File: src/rtl/hack_mem_arbiter_if.sv
// Bus bundle between the Hack data-RAM arbiter and its environment
// (CPU data port, DMA requester, single-port RAM macro).
interface hack_mem_arbiter_if #(
  parameter int ADDR_W = 15,
  parameter int DATA_W = 16,
  parameter int CNT_W  = 16
);
  logic [ADDR_W-1:0] cpu_addr;
  logic              cpu_rd;
  logic              cpu_we;
  logic [DATA_W-1:0] cpu_wdata;
  logic [DATA_W-1:0] cpu_rdata;
  logic              cpu_stall;
  logic              dma_req;
  logic              dma_we;
  logic [ADDR_W-1:0] dma_addr;
  logic [DATA_W-1:0] dma_wdata;
  logic              dma_gnt;
  logic              dma_rvalid;
  logic [DATA_W-1:0] dma_rdata;
  logic              mem_en;
  logic              mem_we;
  logic [ADDR_W-1:0] mem_addr;
  logic [DATA_W-1:0] mem_wdata;
  logic [DATA_W-1:0] mem_rdata;
  logic [CNT_W-1:0]  stall_cnt;

  // Arbiter side: serves the CPU and DMA requesters and drives the RAM.
  modport slave (
    input  cpu_addr, cpu_rd, cpu_we, cpu_wdata,
    input  dma_req, dma_we, dma_addr, dma_wdata,
    input  mem_rdata,
    output cpu_rdata, cpu_stall,
    output dma_gnt, dma_rvalid, dma_rdata,
    output mem_en, mem_we, mem_addr, mem_wdata,
    output stall_cnt
  );

  modport master (
    output cpu_addr, cpu_rd, cpu_we, cpu_wdata,
    output dma_req, dma_we, dma_addr, dma_wdata,
    output mem_rdata,
    input  cpu_rdata, cpu_stall,
    input  dma_gnt, dma_rvalid, dma_rdata,
    input  mem_en, mem_we, mem_addr, mem_wdata,
    input  stall_cnt
  );
endinterface

File: src/rtl/hack_mem_arbiter.sv
// Arbiter for the Hack single-port data RAM: CPU vs. one DMA master, with
// one-cycle read stall, atomic CPU read-modify-write and a stall counter.
module hack_mem_arbiter #(
  parameter int ADDR_W = 15,
  parameter int DATA_W = 16,
  parameter int CNT_W  = 16
) (
  input logic               clk,
  input logic               reset,
  hack_mem_arbiter_if.slave bus
);

  typedef enum logic {IDLE, CPU_RD} state_e;

  state_e            state_q, state_d;
  logic              last_gnt_q, last_gnt_d;     // 0 = CPU, 1 = DMA
  logic              dma_rvalid_q, dma_rvalid_d;
  logic [DATA_W-1:0] hold_q, hold_d;
  logic [CNT_W-1:0]  stall_cnt_q, stall_cnt_d;

  logic              cpu_req, cpu_win, dma_win;
  logic              mem_en, mem_we, cpu_stall, dma_gnt;
  logic [ADDR_W-1:0] mem_addr;
  logic [DATA_W-1:0] mem_wdata, cpu_rdata;

  assign cpu_req = bus.cpu_rd | bus.cpu_we;
  assign cpu_win = cpu_req & (~bus.dma_req | last_gnt_q);
  assign dma_win = bus.dma_req & (~cpu_req | ~last_gnt_q);

  always_comb begin
    // NOTE: every variable gets a default before any branch so no path leaves
    // one unassigned; otherwise synthesis infers a latch.
    state_d      = state_q;
    last_gnt_d   = last_gnt_q;
    dma_rvalid_d = 1'b0;
    hold_d       = hold_q;
    mem_en       = 1'b0;
    mem_we       = 1'b0;
    mem_addr     = bus.cpu_addr;
    mem_wdata    = bus.cpu_wdata;
    cpu_stall    = 1'b0;
    dma_gnt      = 1'b0;
    cpu_rdata    = hold_q;

    if (!reset) begin
      // Outputs are forced safe while reset is held, independent of the clock.
      cpu_stall = 1'b1;
      cpu_rdata = '0;
    end else begin
      unique case (state_q)
        IDLE: begin
          if (cpu_req && bus.dma_req) last_gnt_d = dma_win;
          if (cpu_req && !cpu_win)    cpu_stall  = 1'b1;
          if (cpu_win) begin
            mem_en = 1'b1;
            if (bus.cpu_rd) begin
              cpu_stall = 1'b1;
              state_d   = CPU_RD;
            end else begin
              mem_we = 1'b1;
            end
          end else if (dma_win) begin
            dma_gnt      = 1'b1;
            mem_en       = 1'b1;
            mem_we       = bus.dma_we;
            mem_addr     = bus.dma_addr;
            mem_wdata    = bus.dma_wdata;
            dma_rvalid_d = ~bus.dma_we;
          end
        end
        CPU_RD: begin
          // Read data returns now; the write half of an RMW lands in the same
          // cycle so no DMA access can slip in between.
          cpu_rdata = bus.mem_rdata;
          hold_d    = bus.mem_rdata;
          if (bus.cpu_we) begin
            mem_en = 1'b1;
            mem_we = 1'b1;
          end
          state_d = IDLE;
        end
        default: state_d = IDLE;
      endcase
    end

    stall_cnt_d = (cpu_stall && (stall_cnt_q != '1)) ? stall_cnt_q + CNT_W'(1)
                                                     : stall_cnt_q;
  end

  // NOTE: state registers use non-blocking assignments so every flop samples
  // its pre-edge inputs, independent of statement order.
  always_ff @(posedge clk or negedge reset) begin
    if (!reset) begin
      state_q      <= IDLE;
      last_gnt_q   <= 1'b0;
      dma_rvalid_q <= 1'b0;
      hold_q       <= '0;
      stall_cnt_q  <= '0;
    end else begin
      state_q      <= state_d;
      last_gnt_q   <= last_gnt_d;
      dma_rvalid_q <= dma_rvalid_d;
      hold_q       <= hold_d;
      stall_cnt_q  <= stall_cnt_d;
    end
  end

  assign bus.mem_en     = mem_en;
  assign bus.mem_we     = mem_we;
  assign bus.mem_addr   = mem_addr;
  assign bus.mem_wdata  = mem_wdata;
  assign bus.cpu_rdata  = cpu_rdata;
  assign bus.cpu_stall  = cpu_stall;
  assign bus.dma_gnt    = dma_gnt;
  assign bus.dma_rvalid = dma_rvalid_q;
  assign bus.dma_rdata  = bus.mem_rdata;
  assign bus.stall_cnt  = stall_cnt_q;

endmodule

File: src/flat_wrapper.sv
// flat-port wrapper written by rule: the top's interface ports become plain ports
module hack_mem_arbiter_flat 
#(
  parameter int ADDR_W = 15,
  parameter int DATA_W = 16,
  parameter int CNT_W  = 16
)
  (clk, reset, bus_cpu_addr, bus_cpu_rd, bus_cpu_we, bus_cpu_wdata, bus_dma_req, bus_dma_we, bus_dma_addr, bus_dma_wdata, bus_mem_rdata, bus_cpu_rdata, bus_cpu_stall, bus_dma_gnt, bus_dma_rvalid, bus_dma_rdata, bus_mem_en, bus_mem_we, bus_mem_addr, bus_mem_wdata, bus_stall_cnt);
  hack_mem_arbiter_if #(.ADDR_W(ADDR_W), .DATA_W(DATA_W), .CNT_W(CNT_W)) bus_i ();
  input logic clk;
  input logic reset;
  input wire logic [$bits(bus_i.cpu_addr)-1:0] bus_cpu_addr;
  input wire logic [$bits(bus_i.cpu_rd)-1:0] bus_cpu_rd;
  input wire logic [$bits(bus_i.cpu_we)-1:0] bus_cpu_we;
  input wire logic [$bits(bus_i.cpu_wdata)-1:0] bus_cpu_wdata;
  input wire logic [$bits(bus_i.dma_req)-1:0] bus_dma_req;
  input wire logic [$bits(bus_i.dma_we)-1:0] bus_dma_we;
  input wire logic [$bits(bus_i.dma_addr)-1:0] bus_dma_addr;
  input wire logic [$bits(bus_i.dma_wdata)-1:0] bus_dma_wdata;
  input wire logic [$bits(bus_i.mem_rdata)-1:0] bus_mem_rdata;
  output wire logic [$bits(bus_i.cpu_rdata)-1:0] bus_cpu_rdata;
  output wire logic [$bits(bus_i.cpu_stall)-1:0] bus_cpu_stall;
  output wire logic [$bits(bus_i.dma_gnt)-1:0] bus_dma_gnt;
  output wire logic [$bits(bus_i.dma_rvalid)-1:0] bus_dma_rvalid;
  output wire logic [$bits(bus_i.dma_rdata)-1:0] bus_dma_rdata;
  output wire logic [$bits(bus_i.mem_en)-1:0] bus_mem_en;
  output wire logic [$bits(bus_i.mem_we)-1:0] bus_mem_we;
  output wire logic [$bits(bus_i.mem_addr)-1:0] bus_mem_addr;
  output wire logic [$bits(bus_i.mem_wdata)-1:0] bus_mem_wdata;
  output wire logic [$bits(bus_i.stall_cnt)-1:0] bus_stall_cnt;
  assign bus_i.cpu_addr = bus_cpu_addr;
  assign bus_i.cpu_rd = bus_cpu_rd;
  assign bus_i.cpu_we = bus_cpu_we;
  assign bus_i.cpu_wdata = bus_cpu_wdata;
  assign bus_i.dma_req = bus_dma_req;
  assign bus_i.dma_we = bus_dma_we;
  assign bus_i.dma_addr = bus_dma_addr;
  assign bus_i.dma_wdata = bus_dma_wdata;
  assign bus_i.mem_rdata = bus_mem_rdata;
  assign bus_cpu_rdata = bus_i.cpu_rdata;
  assign bus_cpu_stall = bus_i.cpu_stall;
  assign bus_dma_gnt = bus_i.dma_gnt;
  assign bus_dma_rvalid = bus_i.dma_rvalid;
  assign bus_dma_rdata = bus_i.dma_rdata;
  assign bus_mem_en = bus_i.mem_en;
  assign bus_mem_we = bus_i.mem_we;
  assign bus_mem_addr = bus_i.mem_addr;
  assign bus_mem_wdata = bus_i.mem_wdata;
  assign bus_stall_cnt = bus_i.stall_cnt;
  hack_mem_arbiter #(.ADDR_W(ADDR_W), .DATA_W(DATA_W), .CNT_W(CNT_W)) u_core (.clk(clk), .reset(reset), .bus(bus_i));
endmodule
File: config.mk
export PLATFORM = asap7
export DESIGN_NAME = hack_mem_arbiter_flat
export DESIGN_NICKNAME = d
export VERILOG_FILES = /design/src/rtl/hack_mem_arbiter_if.sv /design/src/rtl/hack_mem_arbiter.sv /design/src/flat_wrapper.sv
export SDC_FILE = /design/constraint.sdc
export NUM_CORES = 1
export LEC_CHECK = 0
export ABC_AREA = 1
export BUFFER_PORTS_ARGS = -buffer_cell BUFx2_ASAP7_75t_R
export CORE_UTILIZATION = 42
export CORNER = TC
export DETAILED_ROUTE_END_ITERATION = 10
export PLACE_DENSITY = 0.76
export SYNTH_ARGS = -nofsm -noshare
export SYNTH_HDL_FRONTEND = slang
export SYNTH_SLANG_ARGS = --single-unit
File: constraint.sdc
# times in ps, capacitances in fF
create_clock -name clk -period 280 [get_ports clk]
set_input_delay 56 -clock clk [delete_from_list [all_inputs] [get_ports clk]]
set_output_delay 56 -clock clk [all_outputs]
set_load 2 [all_outputs]
### Word level (Yosys, flattened, before mapping)

Index checks and enable logic that the tools add are counted.

| storage, ports and cells | value |
|---|---|
| bits in registers | 35 |
| bits of input ports | 84 |
| output and inout bits | 84 |
| logic and storage cells | 57 |

| operators by class | value |
|---|---|
| $add $sub $neg | 1 |
| equal/unequal tests | 1 |
| muxes and demuxes | 35 |
| bitwise logic cells | 10 |
| reduce and logical (&&, ||, !) cells | 5 |

Operators by type and width:

| operator | count |
|---|---|
| 16-bit 2-to-1 mux | 6 |
| 15-bit 2-to-1 mux | 4 |
| 1-bit 2-to-1 mux | 22 |
| 16-bit by 1-bit adder with 16-bit output (second input constant) | 1 |
| 16-bit != test (second input constant) | 1 |
| 1-bit one-hot mux with 2 select lines | 3 |
| 1-bit NOT | 5 |
| 1-bit logical AND | 3 |
| 1-bit OR | 3 |
| 3-bit AND reduction | 1 |
| 1-bit AND | 2 |
| 1-bit logical NOT | 1 |

### Logic depth before layout (Yosys ltp)

Gate-level depths: netlist of the first run.

| logic depth | value |
|---|---|
| depth in word-level cells | 11 |
| mapped depth | 7 |

### Worst setup path after synthesis of the first run

No wires, ideal clock.

| timing path | value |
|---|---|
| kind | reg-to-output |
| start | reg u_core.state_q |
| end | out bus_mem_wdata[10] |
| arrival time | 228.5 ps |
| data required time | 224.0 ps |
| setup slack | -4.5 ps |
| stages on the path, launching flop included | 8 |
| path through | DFFASRHQNx1 > BUFx6f > AND3x1 > BUFx2 > AND2x2 > INVx1 > BUFx3 > AO21x1 |

| on the way | value |
|---|---|
| longest elaborated chain between the ends | 2 |

Ends and longest elaborated chain:

| element | RTL line | RTL |
|---|---|---|
| start, declared | hack_mem_arbiter.sv:15 | `state_e state_q, state_d;` |
| start signal, assigned | hack_mem_arbiter.sv:100 | `state_q <= state_d;` |
| 16-bit 2-to-1 mux | hack_mem_arbiter.sv:50 | `unique case (state_q)` |
| 16-bit 2-to-1 mux | hack_mem_arbiter.sv:45 | `if (!reset) begin` |
| end, declared | flat_wrapper.sv:29 | `output wire logic [$bits(bus_i.mem_wdata)-1:0] bus_mem_wdata;` |

Every way passes these cells.

### Final worst setup path of the first run

| timing path | value |
|---|---|
| start | reg u_core.last_gnt_q |
| end | out bus_mem_wdata[0] |

| on the way | value |
|---|---|
| longest elaborated chain between the ends | 7 |
| elaborated cells between the ends (all ways) | 9 |
| classes of those cells | mux: 4; bitwise: 5 |

Ends and longest elaborated chain:

| element | RTL line | RTL |
|---|---|---|
| start, declared | hack_mem_arbiter.sv:16 | `logic last_gnt_q, last_gnt_d;` |
| start signal, assigned | hack_mem_arbiter.sv:101 | `last_gnt_q <= last_gnt_d;` |
| 1-bit NOT | hack_mem_arbiter.sv:28 | `assign dma_win = bus.dma_req & (~cpu_req \| ~last_gnt_q);` |
| 1-bit OR | hack_mem_arbiter.sv:28 |  |
| 1-bit AND | hack_mem_arbiter.sv:28 |  |
| 16-bit 2-to-1 mux | hack_mem_arbiter.sv:62 | `end else if (dma_win) begin` |
| 16-bit 2-to-1 mux * | hack_mem_arbiter.sv:54 | `if (cpu_win) begin` |
| 16-bit 2-to-1 mux * | hack_mem_arbiter.sv:50 |  |
| 16-bit 2-to-1 mux * | hack_mem_arbiter.sv:45 |  |

Every way passes the cells marked *; elsewhere a longest branch is shown, timed or not.

==> results of run 1 <==
## layout make-up
class / count / share of cell area
clock buffers: 8 / 0.01240
inverters: 39 / 0.03112
multi-input cells: 202 / 0.3494
flip-flops and latches: 35 / 0.2303
well taps: 68 / 0.03441
tie cells: 35 / 0.02657
repair buffers: 207 / 0.3158
## metrics by stage
step,instances,TNS (ps),util
floorplan,345,0,-
global placement,569,0,0.6116
detailed placement,569,0,0.6116
CTS,593,-1558,0.6583
global route,594,-1877,0.6642
finish,594,-1414,0.6642
## cell families after synthesis
logic type / after synthesis / synth area share
and+or+nand+nor: 92 / 0.2201
other: 1 / 0.001158
AOI/OAI and AO/OA: 104 / 0.2861
DFF: 35 / 0.3514
buffers and inverters: 73 / 0.1158
xor gates and xnor gates: 6 / 0.02548
## worst paths after layout
path                                         start                 endpoint  slack, ps
setup / recovery                 u_core.last_gnt_q         bus_mem_wdata[0]        -39
hold / removal                          bus_dma_we    u_core.bus.dma_rvalid          8
setup reg to reg                    u_core.state_q  u_core.bus.stall_cnt[0]          8
hold reg to reg            u_core.bus.stall_cnt[5]  u_core.bus.stall_cnt[5]         62
max in group asynchronous                    reset  u_core.bus.stall_cnt[6]        218
min in group asynchronous                    reset         u_core.hold_q[0]         18
## layout by cell type (no fill, tap or decap), types with 2 or more instances in the layout
master       instances
DFFASRHQNx1         35
AND2x2              11
BUFx3               72
AOI21x1             24
TIEHIx1             35
BUFx10               3
BUFx6f              11
NOR2x2               2
NOR2x1              20
XOR2x2               5
OA21x2               4
AND3x1              36
OAI21x1             25
INVx1               36
BUFx12f              5
NAND2x1             18
BUFx2              123
AO21x1              48
## sequential cells by signal, indices dropped and copies added, names as in the netlist
signal,flops
u_core.hold_q,16
u_core.bus.dma_rvalid,1
u_core.state_q,1
u_core.bus.stall_cnt,16
u_core.last_gnt_q,1
## layer usage
layer  track usage  vias up  part of all wire
M1               -     1398                 -
M6               0        0                 0
M2          0.2020     1815              0.35
M3          0.1862      271              0.47
M5         0.03141        0             0.053
M4         0.04268       63              0.13
M7               0        -                 0
## worst reg2reg max path, stage by stage (launching register included)
cell and delay, ps:
DFFASRHQNx1 66, BUFx3 26, BUFx12f 21, OAI21x1 14, OAI21x1 22, BUFx3 26, OAI21x1 14, BUFx6f 26
XOR2x2 38
## repair_timing
item,CTS,global route
setup buffers,13,3
gates cloned,4,0
pin swaps,19,21
setup endpoints to repair,53,63
gates resized for setup,77,19
## power groups by stage
stage                     Sequential, mW  Combinational [mW]  Clock (mW)
after floorplan                    0.231               0.268           0
after global placement             0.228               0.396           0
after detailed placement           0.228               0.400           0
after CTS                          0.225               0.459      0.0891
after global routing               0.227               0.489      0.0920
final                              0.224               0.467      0.0890
==> flow_summary.json, run 1 <==
{
  "outcome": "finished with violations",
  "violations": "setup timing",
  "swShare": 0.4008,
  "hpwlAfterDp_um": 797.5,
  "start_kind": "flop",
  "ys_seq_elements": 35,
  "die_y_um": 11.48,
  "postCtsHoldBufs": 0,
  "clkLatencyLatePin_ps": 53,
  "grt_pass1_wl_mm": 1.654,
  "ys_types": 24,
  "die_x_um": 11.48,
  "yosysMostFrequentCell": "AO21x1",
  "htreeDepth": 2,
  "finalSetupViolations": 50,
  "p_per_area_nw_per_um2": 13530,
  "critPathMaxFanout": 11,
  "io_pins": 168,
  "grt_use_total": 0.09442,
  "netlist_area_um2": 37.76,
  "slowest_delay_ps": 72,
  "pre_cts_ws_ps": 3.560,
  "drcViolationCount": 0,
  "final.setup_skew_ps": 6.556,
  "m2Wirelength_um": 361,
  "area_growth_syn_to_layout_pct": 52.59,
  "worstMarginPinSlew_ps": 95.85,
  "path_depth": 7,
  "reg2regPathDepth": 8,
  "max_freq_mhz": 3139,
  "grt_max_degree": 56,
  "hold_violations": 0,
  "synthArstFlopShare": 1.000,
  "slew_headroom": 0.7005,
  "cts_tree": "built",
  "wl_m4_um": 139,
  "synth_warnings": 1,
  "vdd_drop_max_mv": 3.735,
  "synth_top_area_share": 0.3514,
  "worstPathCellList": "INVx2 > OAI21x1 > AND2x2 > INVx3 > BUFx6f > AO21x1 > BUFx3",
  "rows": 34,
  "grt_pass1_vias": 3472,
  "dieArea_um2": 131.8,
  "wl_mm": 1.042,
  "drtAntennaViolNets": 0,
  "required_ps": 224,
  "critPathBufInv": 4,
  "worst_slack_ps": -38.60,
  "final_cell_area_um2": 57.62,
  "combPwrFrac": 0.599,
  "multi_input_area_um2": 20.14,
  "clkTransAtPathRegs_ps": 34,
  "netlist_instances": 311,
  "p_leak_nw": 47.94,
  "path_class": "flop to output pin",
  "synthTopCellsByCount": "AO21x1, INVx1, AND3x1",
  "dpl_cell_area_um2": 53.06,
  "crit_path_top_delay_cell": "DFFASRHQNx1",
  "fillers": 469,
  "clock_path_buffers": 2,
  "cts_sinks": 35,
  "port-buffer-count": 167,
  "total_power_uw": 779.6,
  "synth.area.top_cells": "DFFASRHQNx1, AO21x1, AND3x1",
  "p_int_uw": 467.1,
  "avgRoutedWirePerCell_um": 1.754,
  "yosysTopAreaCell": "DFFASRHQNx1",
  "dr_wl_m3_um": 486,
  "timing.final.crit_share": 1.138,
  "core_um2": 86.75,
  "period_minus_slack_ps": 318.6,
  "p_clk_frac": 0.114,
  "grt_overflow": 0,
  "diodes": 0,
  "ff_latch_area_um2": 13.27,
  "crit_path_end_kind": "output pin",
  "p_sw_uw": 312.5,
  "synth_area_per_cell_um2": 0.1214,
  "fin_nets": 609,
  "drv_slew": 0,
  "hold_path_class": "input pin to flop",
  "ys_seq_area_frac": 0.3514,
  "grt_setup_unrepaired": "true",
  "maxCapViolations": 0,
  "start_util": 0.4353,
  "avgViaCountPerCell": 5.971,
  "clock-root-buffer": "BUFx2",
  "drtIter0Drc": 62,
  "synth_ff_type": "DFFASRHQNx1",
  "p_seq_frac": 0.287,
  "min_path_cells": 2,
  "vias": 3547,
  "gp_congestion": 0.5516,
  "firstDrtPassIters": 3,
  "worstPathArrival_ps": 263,
  "drive_above_1_share": 0.4639,
  "cts_inserted_buffers": 5,
  "crit_family": "buffers and inverters",
  "holdWs_ps": 7.732
}
No activity file was read; power rests on OpenSTA's default activity.
==> inputs of run 2 (changes only) <==
- ABC_CLOCK_PERIOD_IN_PS: default -> 280
- CORE_UTILIZATION: 42 -> 40
- PLACE_DENSITY: 0.76 -> 0.73
==> run 2 against run 1 <==
Against the previous run:
- the run still ends with setup timing unresolved
- via count fell by 0.56%
- routed wire length down 0.58%
- register-to-register slack lost 21 ps
- count of clock-buffer cells in the layout down 1
- power decreased by 2.4%
- combinational power decreased by 5.4%
- clock power grew 3.9%
- largest power group unchanged
==> flow_summary.json, run 2 (same netlist as run 1, synthesis figures left out) <==
{
  "wl_mm": 1.036,
  "crit_family": "flip-flops",
  "fillers": 500,
  "crit_path_top_delay_cell": "DFFASRHQNx1",
  "worst_slack_ps": -35.83,
  "maxCapViolations": 0,
  "total_power_uw": 761.0,
  "clkLatencyLatePin_ps": 51,
  "p_int_uw": 454.5,
  "fin_nets": 603,
  "clock_path_buffers": 2,
  "slew_headroom": 0.8135,
  "dieArea_um2": 137.3,
  "grt_max_degree": 35,
  "drtAntennaViolNets": 0,
  "die_y_um": 11.72,
  "worstMarginPinSlew_ps": 59.67,
  "cts_inserted_buffers": 5,
  "worstPathCellList": "AND3x1 > AND2x2 > INVx3 > BUFx6f > AO21x1 > BUFx3",
  "avgRoutedWirePerCell_um": 1.759,
  "p_per_area_nw_per_um2": 13390,
  "hpwlAfterDp_um": 823.7,
  "p_leak_nw": 46.25,
  "swShare": 0.4027,
  "violations": "setup timing",
  "grt_use_total": 0.08839,
  "required_ps": 224,
  "final_common_cell": "BUFx2",
  "p_sw_uw": 306.5,
  "io_pins": 168,
  "postCtsHoldBufs": 0,
  "avgViaCountPerCell": 5.988,
  "finalSetupViolations": 51,
  "clkTransAtPathRegs_ps": 31,
  "timing.final.crit_share": 1.128,
  "drcViolationCount": 0,
  "grt_setup_unrepaired": "true",
  "slowest_delay_ps": 68,
  "htreeDepth": 2,
  "gp_congestion": 0.5311,
  "grt_pass1_wl_mm": 1.600,
  "final_cell_mix": "BUFx2, BUFx3, AO21x1",
  "port-buffer-count": 167,
  "utilization": 0.6220,
  "hold_path_class": "input pin to flop",
  "grt_overflow": 0,
  "worstPathArrival_ps": 260,
  "firstDrtPassIters": 2,
  "area_growth_syn_to_layout_pct": 50.46,
  "diodes": 0,
  "clock-root-buffer": "BUFx2",
  "p_seq_frac": 0.297,
  "p_clk_frac": 0.122,
  "drive_above_1_share": 0.4586,
  "grt_pass1_vias": 3455,
  "drv_slew": 0,
  "vias": 3527,
  "drtIter0Drc": 60,
  "rows": 35,
  "critPathBufInv": 3,
  "hold_violations": 0,
  "combPwrFrac": 0.581,
  "start_kind": "flop",
  "critPathMaxFanout": 7,
  "die_x_um": 11.72,
  "outcome": "finished with violations",
  "core_um2": 91.34,
  "path_class": "flop to output pin",
  "max_freq_mhz": 3166,
  "start_util": 0.4134,
  "crit_path_end_kind": "output pin",
  "period_minus_slack_ps": 315.8,
  "vdd_drop_max_mv": 4.154,
  "cts_sinks": 35,
  "cts_tree": "built",
  "final.setup_skew_ps": 4.823
}
==> run 2: final cells by class <==
cell class              count  area, µm²  area share
multi-input cells         202      20.19      0.3554
clock buffers               7     0.7436     0.01309
inverters                  39      1.764     0.03105
tie cells                  35      1.531     0.02694
flip-flops and latches     35      13.27      0.2335
repair buffers            201      17.28      0.3041
well taps                  70      2.041     0.03593
==> run 2: path summary, 6_finish.rpt <==
check / from / to / slack (ps) / cells after the start
worst max-delay path: u_core.state_q / bus_mem_wdata[9] / -36 / 6
max in group asynchronous: reset / u_core.hold_q[12] / 192 / 3
worst min register to register: u_core.bus.stall_cnt[2] / u_core.bus.stall_cnt[2] / 64 / 1
min in group asynchronous: reset / u_core.state_q / 18 / 2
worst min-delay path: bus_dma_we / u_core.bus.dma_rvalid / 10 / 2
worst max register to register: u_core.state_q / u_core.bus.stall_cnt[0] / -12 / 8
==> run 2: layer usage <==
metal,GRT usage,routed length (µm)
M7,0,0
M6,0,0
M5,0.04352,104
M4,0.03498,122
M3,0.1669,457
M2,0.1902,351
==> run 2: through the flow <==
step	worst slack [ps]	std cells	TNS [ps]	cell area, µm²	hold WS [ps]
global route	-46.72	589	-1875	56.82	7.832
finish	-35.83	589	-1284	56.82	9.970
global placement	7.593	568	0	53.03	62.77
floorplan	2.144	345	0	39.26	34.84
CTS	-38.55	589	-1385	56.76	8.442
detailed placement	0.6522	568	0	53.03	65.20
==> run 2: power by group through the flow <==
stage	logic (mW)	clock network [mW]	registers [mW]
floorplan	0.268	0	0.231
global placement	0.392	0	0.228
detailed placement	0.395	0	0.230
CTS	0.444	0.0945	0.226
global route	0.463	0.0976	0.229
finish	0.442	0.0925	0.226
==> run 2: repair_timing <==
action                     in CTS  in global routing
pin swaps                      16                  2
resized for setup              65                 10
setup endpoints to repair      51                 62
setup buffers                  10                  0
cloned                          5                  1
==> inputs of run 3 (changes only) <==
- CORE_UTILIZATION: 40 -> 42
- PLACE_DENSITY: 0.73 -> 0.76
- SKIP_CTS_REPAIR_TIMING: default -> 1
- SLEW_MARGIN: default -> 20
==> run 3 against run 2 <==
Against the previous run:
- fmax is 1.4% lower
- final cell count is 0.85% higher
- largest power group unchanged
- the flow still finishes with violations (setup timing)
- first-iteration DRC count is 45% higher
- design area is 1.4% higher
- critical path type unchanged
- flip-flop and latch count stayed put
- clock skew is 1.8 ps higher
- critical path depth is 1 lower
- utilization is 4.2 points higher
- sequential power hardly changed
- setup slack worse by 4.6 ps
==> flow_summary.json, run 3 (same netlist as run 1, synthesis figures left out) <==
{
  "clock-root-buffer": "BUFx2",
  "grt_pass1_vias": 3346,
  "stdcell_count": 594,
  "hold_path_class": "input pin to flop",
  "m2Wirelength_um": 367,
  "max_freq_mhz": 3121,
  "rr_startpoint": "u_core.state_q",
  "p_int_uw": 465.0,
  "dieArea_um2": 131.8,
  "rows": 34,
  "crit_path_top_delay_cell": "DFFASRHQNx1",
  "grt_overflow": 0,
  "r2r_slack_ps": 3,
  "final_common_cell": "BUFx2",
  "vdd_drop_max_mv": 3.549,
  "hpwlAfterDp_um": 797.5,
  "diodes": 0,
  "slowest_delay_ps": 70,
  "slew_headroom": 0.6481,
  "clkTransAtPathRegs_ps": 34,
  "p_seq_frac": 0.289,
  "cts_sinks": 35,
  "drtAntennaViolNets": 0,
  "cts_inserted_buffers": 5,
  "dr_wl_m3_um": 479,
  "combPwrFrac": 0.597,
  "violations": "setup timing",
  "p_clk_frac": 0.114,
  "min_path_cells": 2,
  "final.setup_skew_ps": 6.589,
  "start_kind": "flop",
  "p_leak_nw": 47.76,
  "drcViolationCount": 0,
  "path_depth": 5,
  "die_x_um": 11.48,
  "pre_cts_ws_ps": 3.560,
  "total_power_uw": 777.4,
  "grt_setup_unrepaired": "true",
  "clock_path_buffers": 2,
  "p_sw_uw": 312.4,
  "core_um2": 86.75,
  "finalSetupViolations": 50,
  "wl_mm": 1.037,
  "clkLatencyLatePin_ps": 53,
  "p_per_area_nw_per_um2": 13500,
  "crit_path_end_kind": "output pin",
  "drtIter0Drc": 87,
  "avgRoutedWirePerCell_um": 1.746,
  "hold_violations": 0,
  "gp_congestion": 0.5516,
  "drv_slew": 0,
  "firstDrtPassIters": 4,
  "path_class": "flop to output pin",
  "timing.final.crit_share": 1.144,
  "required_ps": 224,
  "cts_tree": "built",
  "r2r-end": "u_core.bus.stall_cnt[0]",
  "area_growth_syn_to_layout_pct": 52.55,
  "reg2regPathDepth": 8,
  "wl_m4_um": 136,
  "worst_slack_ps": -40.42,
  "grt_pass1_wl_mm": 1.572,
  "grt_use_total": 0.08902,
  "drive_above_1_share": 0.4658,
  "final_cell_mix": "BUFx2, BUFx3, AO21x1",
  "tns_ps": -1521,
  "post-place-cells": 569,
  "crit_family": "flip-flops",
  "worstMarginPinSlew_ps": 112.6,
  "period_minus_slack_ps": 320.4,
  "outcome": "finished with violations",
  "fillers": 468,
  "ff_latch_area_um2": 13.27,
  "die_y_um": 11.48,
  "maxCapViolations": 0,
  "io_pins": 168,
  "min-delay-start": "bus_dma_we",
  "worstPathArrival_ps": 264,
  "port-buffer-count": 167,
  "critPathMaxFanout": 34,
  "fin_nets": 609,
  "grt_max_degree": 56,
  "swShare": 0.4018,
  "worstPathCellList": "AND3x2 > BUFx10 > AND3x1 > AO21x1 > BUFx3",
  "start_util": 0.4353,
  "vias": 3599,
  "avgViaCountPerCell": 6.059,
  "startpoint": "u_core.state_q",
  "htreeDepth": 2,
  "top_layer_used": "M5",
  "critPathCapture": "bus_mem_wdata[15]",
  "multi_input_area_um2": 20.21,
  "critPathBufInv": 2
}
## run 3: cell type report
cell class / count / area share
Tap cell: 68 / 0.03442
Inverter: 39 / 0.03164
Tie cell: 35 / 0.02658
Sequential cell: 35 / 0.2303
Timing Repair Buffer: 207 / 0.3138
Clock buffer: 8 / 0.01240
Multi-Input combinational cell: 202 / 0.3508
## run 3: worst min path at each step
stage,endpoint,slack [ps]
after floorplan,u_core.bus.dma_rvalid,35
after global placement,u_core.bus.stall_cnt[5],63
after detailed placement,u_core.bus.stall_cnt[5],64
after CTS,u_core.bus.dma_rvalid,9
after global routing,u_core.bus.dma_rvalid,6
final,u_core.bus.dma_rvalid,8
## run 3: through the flow
stage,hold slack (ps),cell area (µm²),util
3_5_place_dp,64.12,53.06,0.6116
2_1_floorplan,34.84,39.26,-
6_report,8.084,57.61,0.6640
4_1_cts,8.539,53.77,0.6198
3_3_place_gp,63.02,53.06,0.6116
5_1_grt,6.211,57.61,0.6640
## run 3: power by group through the flow
stage | Sequential (mW) | Combinational [mW] | Clock, mW
finish | 0.225 | 0.464 | 0.0885
global route | 0.228 | 0.486 | 0.0921
CTS | 0.224 | 0.401 | 0.0891
detailed placement | 0.228 | 0.400 | 0
global placement | 0.228 | 0.396 | 0
floorplan | 0.231 | 0.268 | 0
## run 3: worst register-to-register path, stage delays in order, from the launching register on
cell and delay (ps):
DFFASRHQNx1 70, BUFx6f 26, BUFx12f 20, OAI21x1 14, OAI21x1 16, BUFx3 27
OAI21x1 16, BUFx4f 29, XOR2x2 40
## run 3: routing by layer
metal / vias up / track usage
M1: 1398 / -
M4: 68 / 0.04298
M2: 1857 / 0.1912
M6: 0 / 0
M7: - / 0
M5: 0 / 0.03141
M3: 276 / 0.1715
